`config.mk`:
```
export PLATFORM = ihp-sg13g2
export DESIGN_NAME = ula_seq_flat
export DESIGN_NICKNAME = d
export VERILOG_FILES = /design/src/rtl/ula_seq_if.sv /design/src/rtl/ula_seq.sv /design/src/flat_wrapper.sv
export SDC_FILE = /design/constraint.sdc
export NUM_CORES = 1
export LEC_CHECK = 0
export ABC_AREA = 1
export BUFFER_PORTS_ARGS = -buffer_cell sg13g2_buf_2
export CAP_MARGIN = 10
export CORE_ASPECT_RATIO = 0.9
export CORE_MARGIN = 25
export CORE_UTILIZATION = 35
export DETAILED_ROUTE_END_ITERATION = 10
export HOLD_SLACK_MARGIN = 0.03
export PLACE_DENSITY = 0.58
export SLEW_MARGIN = 20
export SYNTH_ARGS = -nofsm -noshare
export SYNTH_HDL_FRONTEND = slang
export SYNTH_SLANG_ARGS = --single-unit
```
`constraint.sdc`:
```
create_clock -name clk -period 1.16 [get_ports clk]
set_input_delay 0 -clock clk [delete_from_list [all_inputs] [get_ports clk]]
set_output_delay 0 -clock clk [all_outputs]
set_load 0.02 [all_outputs]
```
`src/rtl/ula_seq_if.sv`:
```
// Handshake bundle for ula_seq: operand/op channel in, registered result/flag channel out.
interface ula_seq_if #(
    parameter int WIDTH = 8
);
    logic [WIDTH-1:0] SrcA;
    logic [WIDTH-1:0] SrcB;
    logic [2:0]       ULAControl;
    logic             InValid;
    logic             InReady;
    logic [WIDTH-1:0] ULAResult;
    logic             Flag_z;
    logic             CarryOut;
    logic             Flag_v;
    logic             Flag_n;
    logic             OutValid;
    logic             OutReady;

    modport master (
        output SrcA, SrcB, ULAControl, InValid, OutReady,
        input  InReady, ULAResult, Flag_z, CarryOut, Flag_v, Flag_n, OutValid
    );

    modport slave (
        input  SrcA, SrcB, ULAControl, InValid, OutReady,
        output InReady, ULAResult, Flag_z, CarryOut, Flag_v, Flag_n, OutValid
    );
endinterface

```
`src/rtl/ula_seq.sv`:
```
// Registered ALU with valid/ready handshakes on both sides.
// Define ULA_MUL_EN to build the multi-cycle shift-add multiply for code 111.
module ula_seq #(
    parameter  int WIDTH = 8,
    localparam int SHW   = $clog2(WIDTH)
) (
    input  logic     clk,
    input  logic     rst_n,
    ula_seq_if.slave bus
);
    localparam logic [2:0] OP_ADD = 3'b000;
    localparam logic [2:0] OP_SUB = 3'b001;
    localparam logic [2:0] OP_AND = 3'b010;
    localparam logic [2:0] OP_OR  = 3'b011;
    localparam logic [2:0] OP_XOR = 3'b100;
    localparam logic [2:0] OP_SLT = 3'b101;
    localparam logic [2:0] OP_SLL = 3'b110;

    typedef struct packed {
        logic [WIDTH-1:0] res;
        logic             c;
        logic             v;
    } alu_t;

    function automatic alu_t alu_op(input logic [WIDTH-1:0] a, input logic [WIDTH-1:0] b,
                                    input logic [2:0] op);
        logic [WIDTH:0] ext;
        alu_t           o;
        ext = '0;
        o   = '0;
        case (op)
            OP_ADD: begin
                ext   = {1'b0, a} + {1'b0, b};
                o.res = ext[WIDTH-1:0];
                o.c   = ext[WIDTH];
                o.v   = (a[WIDTH-1] == b[WIDTH-1]) && (ext[WIDTH-1] != a[WIDTH-1]);
            end
            OP_SUB: begin
                ext   = {1'b0, a} - {1'b0, b};
                o.res = ext[WIDTH-1:0];
                o.c   = ext[WIDTH];
                o.v   = (a[WIDTH-1] != b[WIDTH-1]) && (ext[WIDTH-1] != a[WIDTH-1]);
            end
            OP_AND: o.res = a & b;
            OP_OR:  o.res = a | b;
            OP_XOR: o.res = a ^ b;
            OP_SLT: o.res = {{(WIDTH-1){1'b0}}, (a < b)};
            OP_SLL: begin
                // The bit landing in position WIDTH is the last one shifted out.
                ext   = {1'b0, a} << b[SHW-1:0];
                o.res = ext[WIDTH-1:0];
                o.c   = ext[WIDTH];
            end
            default: o = '0;
        endcase
        return o;
    endfunction

    alu_t             alu_p0;
    alu_t             ld_p0;
    logic             ld_en;
    logic             in_ready;
    logic             accept;
    logic [WIDTH-1:0] res_p1;
    logic             c_p1, v_p1, z_p1, n_p1;
    logic             vld_p1;

    assign alu_p0 = alu_op(bus.SrcA, bus.SrcB, bus.ULAControl);
    assign accept = bus.InValid && in_ready;

`ifdef ULA_MUL_EN
    typedef enum logic {IDLE, MUL} state_t;

    state_t             state, state_nxt;
    logic               is_mul;
    logic               mul_done;
    logic [2*WIDTH-1:0] mcand, acc, acc_nxt;
    logic [WIDTH-1:0]   mplier;
    logic [SHW-1:0]     cnt;
    alu_t               mul_p0;

    assign is_mul = (bus.ULAControl == 3'b111);

    always_ff @(posedge clk or negedge rst_n) begin
        if (!rst_n) state <= IDLE;
        else        state <= state_nxt;
    end

    always_comb begin
        state_nxt = state;
        case (state)
            IDLE:    if (accept && is_mul) state_nxt = MUL;
            MUL:     if (mul_done) state_nxt = IDLE;
            default: state_nxt = IDLE;
        endcase
    end

    always_comb begin
        in_ready = 1'b0;
        mul_done = 1'b0;
        case (state)
            IDLE:    in_ready = rst_n && (!vld_p1 || bus.OutReady);
            MUL:     mul_done = (cnt == SHW'(WIDTH - 1));
            default: in_ready = 1'b0;
        endcase
    end

    // Shift-add step: multiplier LSB gates the shifted multiplicand into the accumulator.
    assign acc_nxt    = acc + (mplier[0] ? mcand : '0);
    assign mul_p0.res = acc_nxt[WIDTH-1:0];
    assign mul_p0.c   = |acc_nxt[2*WIDTH-1:WIDTH];
    assign mul_p0.v   = 1'b0;

    always_ff @(posedge clk) begin
        if (accept && is_mul) begin
            mcand  <= {{WIDTH{1'b0}}, bus.SrcA};
            mplier <= bus.SrcB;
            acc    <= '0;
            cnt    <= '0;
        end else if (state == MUL) begin
            mcand  <= mcand << 1;
            mplier <= mplier >> 1;
            acc    <= acc_nxt;
            cnt    <= cnt + 1'b1;
        end
    end

    assign ld_en = (accept && !is_mul) || mul_done;
    assign ld_p0 = mul_done ? mul_p0 : alu_p0;
`else
    assign in_ready = rst_n && (!vld_p1 || bus.OutReady);
    assign ld_en    = accept;
    assign ld_p0    = alu_p0;
`endif

    // Stage p1: result register, held until the consumer takes it.
    always_ff @(posedge clk or negedge rst_n) begin
        if (!rst_n) begin
            res_p1 <= '0;
            c_p1   <= 1'b0;
            v_p1   <= 1'b0;
            z_p1   <= 1'b0;
            n_p1   <= 1'b0;
            vld_p1 <= 1'b0;
        end else if (ld_en) begin
            res_p1 <= ld_p0.res;
            c_p1   <= ld_p0.c;
            v_p1   <= ld_p0.v;
            z_p1   <= ~|ld_p0.res;
            n_p1   <= ld_p0.res[WIDTH-1];
            vld_p1 <= 1'b1;
        end else if (vld_p1 && bus.OutReady) begin
            vld_p1 <= 1'b0;
        end
    end

    assign bus.InReady   = in_ready;
    assign bus.ULAResult = res_p1;
    assign bus.CarryOut  = c_p1;
    assign bus.Flag_v    = v_p1;
    assign bus.Flag_z    = z_p1;
    assign bus.Flag_n    = n_p1;
    assign bus.OutValid  = vld_p1;
endmodule
```
`src/flat_wrapper.sv`:
```
// flat-port wrapper written by rule: the top's interface ports become plain ports
module ula_seq_flat 
#(
    parameter  int WIDTH = 8,
    localparam int SHW   = $clog2(WIDTH)
)
  (clk, rst_n, bus_SrcA, bus_SrcB, bus_ULAControl, bus_InValid, bus_OutReady, bus_InReady, bus_ULAResult, bus_Flag_z, bus_CarryOut, bus_Flag_v, bus_Flag_n, bus_OutValid);
  ula_seq_if #(.WIDTH(WIDTH)) bus_i ();
  input  logic clk;
  input  logic rst_n;
  input wire logic [$bits(bus_i.SrcA)-1:0] bus_SrcA;
  input wire logic [$bits(bus_i.SrcB)-1:0] bus_SrcB;
  input wire logic [$bits(bus_i.ULAControl)-1:0] bus_ULAControl;
  input wire logic [$bits(bus_i.InValid)-1:0] bus_InValid;
  input wire logic [$bits(bus_i.OutReady)-1:0] bus_OutReady;
  output wire logic [$bits(bus_i.InReady)-1:0] bus_InReady;
  output wire logic [$bits(bus_i.ULAResult)-1:0] bus_ULAResult;
  output wire logic [$bits(bus_i.Flag_z)-1:0] bus_Flag_z;
  output wire logic [$bits(bus_i.CarryOut)-1:0] bus_CarryOut;
  output wire logic [$bits(bus_i.Flag_v)-1:0] bus_Flag_v;
  output wire logic [$bits(bus_i.Flag_n)-1:0] bus_Flag_n;
  output wire logic [$bits(bus_i.OutValid)-1:0] bus_OutValid;
  assign bus_i.SrcA = bus_SrcA;
  assign bus_i.SrcB = bus_SrcB;
  assign bus_i.ULAControl = bus_ULAControl;
  assign bus_i.InValid = bus_InValid;
  assign bus_i.OutReady = bus_OutReady;
  assign bus_InReady = bus_i.InReady;
  assign bus_ULAResult = bus_i.ULAResult;
  assign bus_Flag_z = bus_i.Flag_z;
  assign bus_CarryOut = bus_i.CarryOut;
  assign bus_Flag_v = bus_i.Flag_v;
  assign bus_Flag_n = bus_i.Flag_n;
  assign bus_OutValid = bus_i.OutValid;
  ula_seq #(.WIDTH(WIDTH)) u_core (.clk(clk), .rst_n(rst_n), .bus(bus_i));
endmodule
```
==> metrics.md, run 1 <==
| Metric | Value |
|---|---|
| Status | finished, violations left |
| Violations in the final reports | setup timing |
| Worst path required time | 1.22 ns |
| Detailed Route Iter0 Violations | 72 |
| Ys Warns | 1 |
| Final period util | 1.08 |
| Critical path, cell by cell | nor2b_2 > nor2b_2 > nand2_2 > nor2_2 > o21ai_1 > a221oi_1 > nand2_1 > nor2b_2 > nand2_2 > nor2_2 > nand3_1 > nor2_2 > nand2_1 > nand2_1 |
| Setup violators final | 1 |
| Final setup margin | -0.0872 ns |
| Initial core utilization | 0.362 |
| Global-route wire length before repair | 12,300 µm |
| Core box area | 0.00782 mm² |
| Worst path max stage delay | 0.19 ns |
| Final Hold Fails | 0 |
| Hold buffer count at CTS | 0 |
| Largest net degree at the start of global routing | 9 |
| Synth top area share | 0.208 |
| Wire length on Metal2 | 4230 µm |
| TritonCTS clock tree | built |
| N_taps | 0 |
| Initial antenna violation count | 0 |
| Seq/Total Area, Yosys | 0.208 |
| Power per Cell Area | 357 mW/mm² |
| F_max | 0.802 GHz |
| Vias/cell | 5.22 |
| Sink Count | 12 |
| R2R Setup Slk | -0.09 ns |
| Metal4 WL | 205 µm |
| Die Height | 135 µm |
| Critical path peak fanout | 2 |
| Synth Net Count | 289 |
| Min-delay worst type | input pin to asynchronous set/reset pin |
| Worst EP arrival | 1.31 ns |
| Top post-synthesis cells by area | dfrbpq_1 (21%), nand2_1 (15%), nand3_1 (8.7%), a21oi_1 (7.7%), nand2_2 (7.3%) |
| Share of layout cells above drive strength 1 | 0.220 |
| Pins over their fanout limit | 0 |
| Placed Area | 0.00376 mm² |
| Gr usage total | 0.0538 |
| P&R area growth vs syn | 45.5% |
| Rows | 22 |
| Ant diodes | 0 |
| VDD IR max | 6230 µV |
| Startpoint types | flip-flop |
| Post-Synthesis Cells | 266 |
| Unrepaired setup endpoints after global routing | yes |
| Synth area leader | dfrbpq_1 |
| Max Cap Viol | 0 |
| Gpl congestion | 0.477 |
| DRT Pass-1 Iters | 4 |
| Clock root buffer master | buf_4 |
| Crit Path Class | flip-flop to flip-flop |
| DP HPWL | 6660 µm |
| Commonest non-fill, non-tap cell in the layout | buf_1 |
| Layout Nets | 434 |
| Clock Path Buffers | 2 |
| Post-layout min period | 1.25 ns |
| Post-synthesis register bit count | 12 |
| Worst Tran Pin Value | 0.233 ns |
| Final wirelength | 7930 µm |
| H-tree Lvls | 1 |
| Final setup skew | 0.00493 ns |
| Family with the most delay on the worst path | simple AND/OR/NAND/NOR gates |
| Port-buffer cells | 36 |
| DIE AREA | 0.0196 mm² |
| Lkg Pwr | 247 nW |
| Most frequent cells in the layout | buf_1 (103), nand2_1 (54), buf_2 (36) |
| Hold slack | 0.156 ns |
| Die extent in x | 145 µm |
| Wire length on Metal3 | 3500 µm |
| CP max-delay cell | dfrbpq_2 |
| Vias in the first global route | 2,128 |
| DR vias | 2,140 |
| Total CTS buffers | 3 |
| Mapped cell area | 0.00283 mm² |
| Worst-Skew Late Latency | 0.17 ns |
| Fin area | 0.00412 mm² |
| Avg WL per Cell | 19.3 µm |
| Pins Over Slew Limit | 0 |
| Slew headroom | 0.907 |
| DRC | 0 |
| Clk slew on worst S/H paths | 0.05 ns |
| Synthesized area per cell | 10.6 µm² |
| Buffers & Inverters on Critical Path | 0 |
| Post-route ant nets | 0 |
| GR Overflow Total | 0 |
| IO Count | 37 |
| Crit. End Element | flip-flop |
| Cell variety after synth | 28 |
state kept, by name (all words and copies together) (netlist names):
register and count:
u_core.bus.Flag_v 1, u_core.bus.ULAResult 7, u_core.bus.OutValid 1, u_core.bus.Flag_n 1, u_core.bus.CarryOut 1, u_core.bus.Flag_z 1
metal layers:
layer   up-vias  GRT usage  share of wire
Metal2      929      0.133           0.53
Metal5        -          0              0
Metal1     1169          -              -
Metal4        0          0          0.026
Metal3       42     0.0884           0.44
synth_stat cells:
library cell  number
a21oi_2            1
inv_2              4
nand3_1           27
nor4_1             2
nand2b_1          10
nand2_1           60
mux2_1             4
nand4_1            2
o21ai_1           15
nor2_2             2
nor2b_1            3
buf_2              1
a22oi_1            1
a21o_1             3
buf_4              1
nand2_2           19
nor2b_2            2
buf_16             1
nand3b_1           2
nor2_1            20
dfrbpq_1          12
buf_8              1
xnor2_1            3
nor3_1             4
a21oi_1           24
a221oi_1           6
buf_1              1
inv_1             35
per-stage QoR:
stage	std cells	setup TNS (ns)	util	worst slack [ns]	total power, mW
2_1_floorplan	266	-0.0711	-	-0.0711	0.992
3_3_place_gp	388	-1.13	0.480	-0.209	1.22
3_5_place_dp	388	-1.23	0.480	-0.230	1.23
4_1_cts	400	-0.114	0.498	-0.0662	1.44
5_1_grt	410	-0.361	0.526	-0.149	1.56
6_report	410	-0.0872	0.526	-0.0872	1.47
worst reg2reg max path, stage delays in order (launching register included):
cell and delay [ns]:
dfrbpq_2 0.19, nor2b_2 0.09, nor2b_2 0.07, nand2_2 0.07, nor2_2 0.05, o21ai_1 0.05
a221oi_1 0.12, nand2_1 0.10, nor2b_2 0.07, nand2_2 0.06, nor2_2 0.05, nand3_1 0.09
nor2_2 0.06, nand2_1 0.05, nand2_1 0.03
area by class of cell:
cell class / count / area (µm²)
Clock buffer: 4 / 50.8
Fill cell: 522 / 3710
Inverter: 39 / 225
Multi-Input combinational cell: 210 / 1990
Sequential cell: 12 / 590
Timing Repair Buffer: 145 / 1270
cells by family after synthesis:
group                  synth area share
AO/OA/AOI/OAI                     0.178
XOR/XNOR                         0.0154
buffers and inverters             0.113
flip-flops                        0.208
multiplexers                     0.0256
AND/OR/NAND/NOR                   0.460
path summary, 6_finish.rpt:
| kind | to | start | cells after the start |
|---|---|---|---|
| worst max register to register | u_core.bus.Flag_z$_DFFE_PN0P_ | u_core.bus.OutValid$_DFFE_PN0P_ | 14 |
| max in group asynchronous | u_core.bus.OutValid$_DFFE_PN0P_ | rst_n | 3 |
| worst max-delay path | u_core.bus.Flag_z$_DFFE_PN0P_ | u_core.bus.OutValid$_DFFE_PN0P_ | 14 |
| min in group clk | u_core.bus.OutValid$_DFFE_PN0P_ | bus_OutReady | 5 |
| worst min-delay path | u_core.bus.ULAResult[5]$_DFFE_PN0P_ | rst_n | 2 |
| worst min register to register | u_core.bus.ULAResult[4]$_DFFE_PN0P_ | u_core.bus.ULAResult[4]$_DFFE_PN0P_ | 2 |
where the power goes:
| part | internal (mW) | total (mW) | switching [mW] |
|---|---|---|---|
| Sequential | 0.649 | 0.672 | 0.0226 |
| Clock | 0.105 | 0.196 | 0.0908 |
| Combinational | 0.275 | 0.603 | 0.328 |
| Total | 1.03 | 1.47 | 0.442 |
repair_timing:
item,in CTS,in global routing
pin swaps,7,20
gates resized for setup,4,21
setup endpoints to repair,4,9
setup buffers,8,14
Power figures use the tool's default switching activity.
==> run 2: changes to the inputs <==
--- a/config.mk
+++ b/config.mk
@@ -10,10 +10,10 @@
 export CAP_MARGIN = 10
 export CORE_ASPECT_RATIO = 0.9
 export CORE_MARGIN = 25
-export CORE_UTILIZATION = 35
+export CORE_UTILIZATION = 52
 export DETAILED_ROUTE_END_ITERATION = 10
 export HOLD_SLACK_MARGIN = 0.03
-export PLACE_DENSITY = 0.58
+export PLACE_DENSITY = 0.8
 export SLEW_MARGIN = 20
 export SYNTH_ARGS = -nofsm -noshare
 export SYNTH_HDL_FRONTEND = slang
==> run 2 against run 1 <==
  * The flow still finishes with violations (setup timing)
  * Design area fell by 1.1%
  * First-iteration DRC count rose by 90%
  * Clock-buffer cell count did not move
  * Routed wire length rose by 2.7%
  * Via count rose by 6.7%
  * Non-clock buffer count fell by 1
  * Core utilization rose by 25 points
  * Critical endpoint unchanged
==> metrics.md, run 2 (synthesis gave the netlist of run 1 again) <==
| Metric | Value |
|---|---|
| CP max-delay cell | dfrbpq_2 |
| Crit. End Element | flip-flop |
| Final Hold Fails | 0 (unchanged) |
| Violations in the final reports | setup timing |
| Clk slew on worst S/H paths | 0.05 ns (about the same) |
| Cell-internal power | 1.02 mW (-0.72%) |
| Worst path required time | 1.22 ns (about the same) |
| Clock Path Buffers | 2 (unchanged) |
| DP HPWL | 6540 µm (-1.8%) |
| Sequential group share of total power | 0.457 (about the same) |
| Avg WL per Cell | 19.9 µm (+2.9%) |
| Final setup margin | -0.120 ns (-0.0329 ns) |
| Global-route wire length before repair | 12,800 µm (+3.6%) |
| Core box area | 0.00526 mm² (-33%) |
| TritonCTS clock tree | built |
| Rows | 18 (-18%) |
| Post-layout min period | 1.28 ns (+0.0329 ns) |
| Die Height | 120 µm (-11%) |
| Detailed Route Iter0 Violations | 137 (+90%) |
| Clock root buffer master | buf_4 |
| Worst-Skew Late Latency | 0.18 ns (about the same) |
| R2r startpoint | u_core.bus.OutValid$_DFFE_PN0P_ |
| Filler instances | 248 (-52%) |
| H-tree Lvls | 1 (unchanged) |
| Post-layout util | 0.775 (+0.249) |
| Clock power share | 0.135 (+0.002) |
| Metal4 Use GR | 0.000926 (+0.000926) |
| DR vias | 2,283 (+6.7%) |
| Layout Nets | 433 (-0.23%) |
| Pins over their fanout limit | 0 (unchanged) |
| DRC | 0 (unchanged) |
| Worst path max stage delay | 0.19 ns (about the same) |
| Die extent in x | 128 µm (-12%) |
| P&R area growth vs syn | 44.0% |
| DIE AREA | 0.0153 mm² (-22%) |
| Post-route ant nets | 0 (unchanged) |
| Reg2reg end | u_core.bus.Flag_z$_DFFE_PN0P_ |
| IO Count | 37 (unchanged) |
| Port-buffer cells | 36 (unchanged) |
| Gr usage total | 0.0730 (+0.0191) |
| Register area | 590 µm² (unchanged) |
| Startpoint types | flip-flop |
| Initial antenna violation count | 0 (unchanged) |
| Commonest non-fill, non-tap cell in the layout | buf_1 |
| Critical path peak fanout | 2 (unchanged) |
| Hold buffer count at CTS | 0 (unchanged) |
| Largest net degree at the start of global routing | 9 (unchanged) |
| Vias in the first global route | 2,148 (+0.94%) |
| Final period util | 1.10 (+0.0284) |
| Net switching power | 0.456 mW (+3.2%) |
| Comb power frac | 0.409 (about the same) |
| Busiest grt layer | Metal2 |
| Setup violators final | 9 (+8) |
| Total Power | 1.48 mW (+0.45%) |
| R2R Setup Slk | -0.12 ns (-0.03 ns) |
| Hold path depth | 4 |
| Power per Cell Area | 363 mW/mm² (+1.5%) |
| Status | finished, violations left |
| Max Cap Viol | 0 (unchanged) |
| Final wirelength | 8140 µm (+2.7%) |
| Sink Count | 12 (unchanged) |
| Max FFs per register | 7 (unchanged) |
| Register-to-Register Path Depth | 14 (unchanged) |
| Metal2 usage | 0.198 (+0.0654) |
| Gpl congestion | 0.497 (+4.3%) |
| Min-delay worst type | input pin to flip-flop |
| GR Overflow Total | 0 (unchanged) |
| Total CTS buffers | 3 (unchanged) |
| Initial core utilization | 0.538 (+0.177) |
| Crit Path Class | flip-flop to flip-flop |
| Vias/cell | 5.58 (+6.9%) |
| Critical path, cell by cell | nor2b_2 > nor2b_2 > nand2_2 > nor2_2 > o21ai_1 > a221oi_1 > nand2_1 > nor2b_2 > nand2_2 > nor2_2 > nand3_1 > nor2_2 > nand2_2 > nand2_2 |
| N_taps | 0 (unchanged) |
| Setup crit end | u_core.bus.Flag_z$_DFFE_PN0P_ |
| Worst EP arrival | 1.34 ns (+0.03 ns) |
| Lkg Pwr | 103 nW (-58%) |
| Worst Tran Pin Value | 0.378 ns (+0.145 ns) |
| CP most frequent cell | nand2_2 |
| VDD IR max | 4300 µV (-31%) |
| Most frequent cells in the layout | buf_1 (100), nand2_1 (56), buf_2 (39) |
| Worst setup path start | u_core.bus.OutValid$_DFFE_PN0P_ |
| Final setup skew | 0.00473 ns (-0.000204 ns) |
| Pins Over Slew Limit | 0 (unchanged) |
| Slew headroom | 0.849 (-0.0578) |
| Sw Ratio | 0.308 (+0.00826) |
| GR Util Metal3 | 0.104 (+0.0158) |
| DRT Pass-1 Iters | 4 (unchanged) |
| Multi-input gate area | 0.00197 mm² (-0.91%) |
| Unrepaired setup endpoints after global routing | yes |
| Ant diodes | 0 (unchanged) |
| Share of layout cells above drive strength 1 | 0.220 (+0.000537) |
| F_max | 0.781 GHz (-2.6%) |
-- run 2: cell count changes in the layout (fill, tap and decap cells not counted), sizes merged --
cell,delta
buf,-1
-- run 2: area by class of cell --
type                    count  area share
repair buffers            144       0.304
clock buffers               4      0.0125
inverters                  39      0.0557
flip-flops and latches     12       0.145
multi-input cells         210       0.483
-- run 2: per-layer routing --
layer / routed length (µm) / part of all wire / vias to the layer above
Metal3: 3280 / 0.40 / 127
Metal2: 4060 / 0.50 / 990
Metal5: 45 / 0.0055 / -
Metal4: 760 / 0.093 / 4
Metal1: - / - / 1162
-- run 2: power groups by stage --
stage / clock, mW / combinational (mW) / sequential [mW]
6_report: 0.199 / 0.604 / 0.675
5_1_grt: 0.214 / 0.668 / 0.680
4_1_cts: 0.200 / 0.574 / 0.675
3_5_place_dp: 0 / 0.560 / 0.682
3_3_place_gp: 0 / 0.544 / 0.677
2_1_floorplan: 0 / 0.274 / 0.718
-- run 2: worst min-delay path by stage --
stage	start	to	slack [ns]
floorplan	rst_n	bus_InReady	0.09
global placement	u_core.bus.ULAResult[4]$_DFFE_PN0P_	bus_ULAResult[4]	0.26
detailed placement	u_core.bus.CarryOut$_DFFE_PN0P_	bus_CarryOut	0.26
CTS	bus_OutReady	u_core.bus.OutValid$_DFFE_PN0P_	0.1
global route	bus_OutReady	u_core.bus.OutValid$_DFFE_PN0P_	0.13
finish	bus_OutReady	u_core.bus.OutValid$_DFFE_PN0P_	0.10
-- run 2: timing repair --
item | 4_1_cts | 5_1_grt
setup endpoints to repair | 2 | 11
pin swaps | 4 | 9
cloned | 0 | 0
setup buffers | 7 | 6
resized for setup | 2 | 17
-- run 2: worst max-delay path, delay by kind of cell (launching register included) --
kind / cells / cell delay (ns)
compound gates: 2 / 0.18
flops: 1 / 0.19
simple gates: 12 / 0.80
-- run 2: per-stage QoR --
step	setup TNS, ns	area (µm²)	hold slack (ns)	std cells	setup WS [ns]
floorplan	-0.0711	2850	0.0931	266	-0.0711
global placement	-0.807	3820	0.256	394	-0.173
detailed placement	-1.14	3820	0.259	394	-0.212
CTS	-0.234	3930	0.0951	405	-0.0541
global route	-1.41	4080	0.134	409	-0.193
finish	-0.586	4080	0.105	409	-0.120
